File: src/rtl/instr_fetch.sv
// Instruction fetch stage: holds the PC, fetches one 32-bit word per instruction over
// a req/ack handshake and computes the next PC from the decoder's branch outputs.
module instr_fetch #(
    parameter int                ADDR_W   = 64,
    parameter logic [ADDR_W-1:0] RESET_PC = '0
) (
    input  logic              clk,
    input  logic              reset_n,
    output logic              imem_req,
    output logic [ADDR_W-1:0] imem_addr,
    input  logic              imem_ack,
    input  logic [31:0]       imem_rdata,
    output logic [31:0]       instruction,
    output logic              instr_valid,
    output logic [ADDR_W-1:0] instr_pc,
    input  logic              instr_done,
    input  logic              UncondBr,
    input  logic              BrTaken,
    input  logic [18:0]       CondAddr19,
    input  logic [25:0]       BrAddr26
);

    typedef enum logic {FETCH, VALID} state_t;

    state_t            state, state_nxt;
    logic [ADDR_W-1:0] pc;
    logic [ADDR_W-1:0] next_pc;

    // Offsets are only looked at when the branch is taken, so undriven offsets on
    // sequential paths never reach the PC.
    function automatic logic [ADDR_W-1:0] calc_next_pc(
        input logic [ADDR_W-1:0] cur_pc,
        input logic              br_taken,
        input logic              uncond,
        input logic [18:0]       cond19,
        input logic [25:0]       br26
    );
        logic signed [ADDR_W-1:0] off;
        logic        [ADDR_W-1:0] result;
        off    = '0;
        result = cur_pc + ADDR_W'(4);
        if (br_taken) begin
            if (uncond)
                off = {{(ADDR_W-26){br26[25]}}, br26};
            else
                off = {{(ADDR_W-19){cond19[18]}}, cond19};
            result = cur_pc + $unsigned(off <<< 2);
        end
        return result;
    endfunction

    assign next_pc     = calc_next_pc(instr_pc, BrTaken, UncondBr, CondAddr19, BrAddr26);
    assign imem_req    = (state == FETCH);
    assign imem_addr   = pc;
    assign instr_valid = (state == VALID);

    always_comb begin
        state_nxt = state;
        case (state)
            FETCH:   if (imem_ack)   state_nxt = VALID;
            VALID:   if (instr_done) state_nxt = FETCH;
            default: state_nxt = FETCH;
        endcase
    end

    always_ff @(posedge clk or negedge reset_n) begin
        if (!reset_n) begin
            state       <= FETCH;
            pc          <= RESET_PC;
            instruction <= 32'h0;
            instr_pc    <= RESET_PC;
        end else begin
            state <= state_nxt;
            if (state == FETCH && imem_ack) begin
                instruction <= imem_rdata;
                instr_pc    <= pc;
            end
            if (state == VALID && instr_done)
                pc <= next_pc;
        end
    end

endmodule

File: config.mk
export PLATFORM = asap7
export DESIGN_NAME = instr_fetch
export DESIGN_NICKNAME = d
export VERILOG_FILES = /design/src/rtl/instr_fetch.sv
export SDC_FILE = /design/constraint.sdc
export NUM_CORES = 1
export LEC_CHECK = 0
export BUFFER_PORTS_ARGS = -buffer_cell BUFx2_ASAP7_75t_R
export CORE_ASPECT_RATIO = 1.75
export CORE_MARGIN = 1.2
export CORE_UTILIZATION = 41
export CORNER = BC
export DETAILED_ROUTE_END_ITERATION = 7
export SETUP_SLACK_MARGIN = 10.0
export SLEW_MARGIN = 10
export SYNTH_ARGS = -nofsm -noshare
export SYNTH_HDL_FRONTEND = slang
export SYNTH_SLANG_ARGS = --single-unit
File: constraint.sdc
# times in ps, capacitances in fF
create_clock -name clk -period 420 [get_ports clk]
set_input_delay 42 -clock clk [delete_from_list [all_inputs] [get_ports clk]]
set_output_delay 42 -clock clk [all_outputs]
set_load 0.5 [all_outputs]
* After elaboration in Yosys (flattened, before gate mapping)
Index checks and enable logic that the tools add are counted.
** Word-level totals
- Output and inout port bits :: 162
- Logic and storage cells :: 15
- Bits in registers :: 161
** Operators by class
- Add/subtract/negate cells :: 2
- Mux-type cells :: 6
- Bitwise gates (word level) :: 1
- Reductions and logical operators :: 2
** Operator list (number)
- two-way mux 62 bit :: 2
- adder 64 x 3 -> 64 bit, second input constant :: 1
- adder 64 bit :: 1
- two-way mux 64 bit :: 1
- logical AND 1 bit :: 2
- two-way mux 1 bit :: 2
- case mux 1 bit (2 select lines) :: 1
- NOT 1 bit :: 1

* Logic depth before layout (Yosys ltp)
- Depth in word-level cells :: 4
- Depth in mapped cells :: 15

* Least setup slack after synthesis
Ideal clock, no wire load.
- Path type :: input to register
- Start point :: input UncondBr
- End point :: register pc[50] (netlist: imem_addr[50])
- Arrival :: 354.8 ps
- Data required time :: 405.3 ps
- Library setup time :: 14.7 ps
- Stages :: 15
- Buffers on the path :: 2
- Slack :: 50.6 ps
- Path through :: BUFx6f > BUFx6f > NAND2x1 > OA211x2 > OR2x2 > FAx1 > OA211x2 > OA31x2 > AO221x2 > AO221x1 > AND3x1 > OA31x2 > AO21x2 > XNOR2x1 > AO21x2
** Between the ends
- Word-level cells in the longest chain between the ends :: 4
** RTL lines
- from (decl) :: RTL line 17 : input logic UncondBr,
- two-way mux 62 bit :: RTL line 43 : if (uncond)
- two-way mux 62 bit :: RTL line 42 : if (br_taken) begin
- adder 64 bit :: RTL line 47 : result = cur_pc + $unsigned(off <<< 2);
- two-way mux 64 bit :: RTL line 42
- to (signal assigned) :: RTL line 79 : pc <= next_pc;
- to (decl) :: RTL line 26 : logic [ADDR_W-1:0] pc;
No other way between the ends. The select of a mux whose other input is x is not followed.
A chain may end at the register's enable or synchronous reset.

* Worst setup path in the final report
- Start point :: register instr_pc[2]
- End point :: register pc[54] (netlist: imem_addr[54])
** Between the ends
- Word-level cells in the longest chain between the ends :: 2
- Elaborated cells on any way between the ends :: 3
** RTL lines
- from (decl) :: RTL line 15 : output logic [ADDR_W-1:0] instr_pc,
- from (signal assigned) :: RTL line 76 : instr_pc <= pc;
- adder 64 x 3 -> 64 bit / adder 64 bit (equally long branches) :: RTL line 41, 47
- two-way mux 64 bit (*) :: RTL line 42
Every way passes the cells marked *; elsewhere a longest branch is shown, timed or not.

==> reports/qor.yml <==
floorplanning:
  design.portCount: 245
  start_util_pct: 41.5
  core-area_sq_um: 443
  chipHeight_microns: 30.4
  rows: 103
  die_area_sq_um: 560
  die_x_microns: 18.4
power_and_ir_drop:
  leakage_uw: 0.123
  ir_drop_uv: 9260
  p_per_area_nw_per_um2: 17900
drt:
  drt-pass1-iter-count: 4
  routed_wl_mm: 5.14
  drtIter0Drc: 399
  wl_per_cell_microns: 2.50
  drc_errors: 0
  vias: 14900
  via_per_inst: 7.24
  ant_nets: 0
cells_and_area:
  area_growth_pct: 19.0
  final_nets: 1925
  final_layout_size_suffix_gt1_share_pct: 39.3
  layout_commonest_cell: "BUFx2"
  final_cell_mix: "BUFx2, AO21x1, INVx1"
  diodes: 0
  stdcell_count: 2058
  fillers: 2472
clock_network:
  cts.sinks: 161
  cts.reportedPaths.clkPinSlew_ps: 12
  max-clock-path-buffers: 2
  clock_latency_ps: 66
  cts_tree: "built"
  cts-root-buf: "BUFx8"
  cts_buffers: 17
  h-tree-depth: 4
critical_path:
  setup.worst_path.class: "register to register"
  endpoint_kind: "register"
  required_ps: 467
  crit_buf_inv: 0
  cpPeakStageDelay_ps: 51
  cp_common_cell: "AO21x1"
  worst_path_max_delay_cell: "DFFASRHQNx1"
  critPathMaxFanout: 5
  start_kind: "register"
  critPathArrivalTime_ps: 383
  crit_chain: "OR2x2 > FAx1 > OA211x2 > OA31x2 > AO221x2 > AO221x1 > AO211x2 > AO21x1 > AO21x1 > XNOR2x1 > AO21x2"
  cp_top_family: "compound AO/OA/AOI/OAI gates"
synth:
  async_flop_share_pct: 100
  synthCells: 1459
  ys.flop_type: "DFFASRHQNx1"
  ys_types: 52
  avgSynthCellArea_sq_um: 0.126
  syn_area_sq_um: 184
  ys_seq_elements: 161
  yosys_warnings: 1
  ys_seq_area_share_pct: 33.2
grt:
  grt_pass1_vias: 13500
  grt_pass1_wl_mm: 7.65
  grt_overflow: 0
  grt_max_degree: 78
  grt_usage_pct: 10.8
sta:
  worst_slew_pin_slew_ps: 198
  clock_skew_ps: 9.47
  tns_ps: 0
  finalCritPeriodShare_pct: 80.0
  rsz0062_at_grt: "no"
  holdWs_ps: 3.36
  finalMaxSlewViolations: 0
  hold_viol: 0
  fin_crit_ps: 336
  fmax_mhz: 2980
  slew-limit-headroom_pct: 38.2
  setup_viol: 0
placed_design:
  port_buffers: 244
  gp_congestion: 0.601
  placedCellCount: 1998
  dp_hpwl_mm: 4.02
worst_hold_path:
  min_path_type: "input pin to register"
flow_run:
  drv_cap: 0
run_status:
  status: "complete, no violations"
## layout make-up
type	instances	area (sq um)	share of cell area [%]
inverter	183	8.06	3.69
clock buffer	19	5.55	2.54
timing repair buffer	297	22.5	10.3
multi-input combinational	1020	107	49.1
sequential	161	61.0	27.9
tie	161	7.04	3.22
clock inverter	11	1.22	0.560
tap	206	6.01	2.75
## synth_stat cells (2+ instances only)
cell,count,area (sq um)
OA22x2,2,0.292
OR4x1,10,1.02
AND4x2,4,0.467
OA211x2,22,2.57
AND2x2,145,12.7
AND4x1,50,5.10
AND2x4,5,0.729
DFFASRHQNx1,161,61.0
OA21x2,90,9.19
INVx1,182,7.96
AOI221x1,2,0.408
AOI22x1,2,0.292
XOR2x1,3,0.525
AO21x1,184,16.1
AO32x1,29,3.38
OR2x2,15,1.31
XNOR2x1,16,2.80
AND3x2,3,0.306
BUFx6f,3,0.437
NAND2x1,105,9.19
AO221x2,2,0.321
XNOR2x2,59,9.46
AND5x1,7,0.816
BUFx3,11,0.962
AND3x1,93,8.14
MAJx2,2,0.262
AO31x2,5,1.17
NAND3x1,19,3.05
OR5x1,3,0.350
AOI211x1,6,1.05
XOR2x2,12,1.92
OAI21x1,18,2.10
AO211x2,2,0.467
AO21x2,22,2.25
NOR2x1,12,1.05
OA31x2,3,0.656
AO221x1,6,0.875
AOI21x1,34,3.97
BUFx2,78,5.69
AO22x1,2,0.262
OR3x1,19,1.66
## registers in the layout, summed over array words and instances (netlist names)
register	cells
instr_pc	64
instruction	32
instr_valid	1
imem_addr	64
## path summary, 6_finish.rpt
check	startpoint	slack, ps	depth (start not counted)	end
worst max-delay path	instr_pc[2]	84	11	imem_addr[54]
worst min-delay path	imem_rdata[30]	3	3	instruction[30]
worst max register to register	instr_pc[2]	84	11	imem_addr[54]
worst min register to register	imem_addr[53]	46	2	instr_pc[53]
max in group asynchronous	reset_n	288	3	imem_addr[27]
min in group asynchronous	reset_n	11	2	instr_pc[60]
## repair_timing
| item | in CTS | in global routing |
|---|---|---|
| hold buffers | 9 | 21 |
| setup buffers | 0 | 0 |
| endpoints found under the hold margin | 9 | 21 |
| gates resized for setup | 0 | 0 |
## power breakdown
group | internal (uW) | switching (uW) | leakage (uW)
sequential | 903 | 241 | 0.0190
combinational | 1120 | 981 | 0.0981
clock | 398 | 275 | 0.00633
## routing by layer
layer  wire [microns]  global-route usage, %  vias up
M3               2830                   24.5      877
M2               1730                   21.7     8331
M1                  -                      -     5528
M4                393                   2.83      166
M5                175                   3.26        2
M6                  1                      0        0
M7                  0                      0        -
## kinds of logic (layout without fill, tap and decap cells)
kind of cell | count (synthesis) | in the layout | share of synthesized area, %
adders and majority gates | 3 | 3 | 0.254
DFF | 161 | 161 | 33.2
xor gates and xnor gates | 90 | 90 | 8.00
AOI/OAI and AO/OA | 433 | 433 | 24.8
buffers and inverters | 277 | 510 | 8.45
and+or+nand+nor | 494 | 494 | 25.2
other | 1 | 161 | 0.0238
## metrics by stage
stage               utilization, %  setup WS [ps]  instance area [sq um]  total power, uW
global placement              47.4           37.5                    210             3250
finish                        49.4           84.0                    219             3920
floorplan                        -           50.6                    191             2760
CTS                           49.0           94.1                    217             3940
detailed placement            47.4           36.4                    210             3250
global route                  49.4           74.1                    219             4060
## worst reg2reg max path, delay by kind of cell, from the launching register on
kind	cells	stage delay (ps)
xor+xnor	1	17
simple gates	1	24
fa+ha+maj	1	25
flops	1	51
compound gates	8	204
Power figures use the tool's default switching activity.
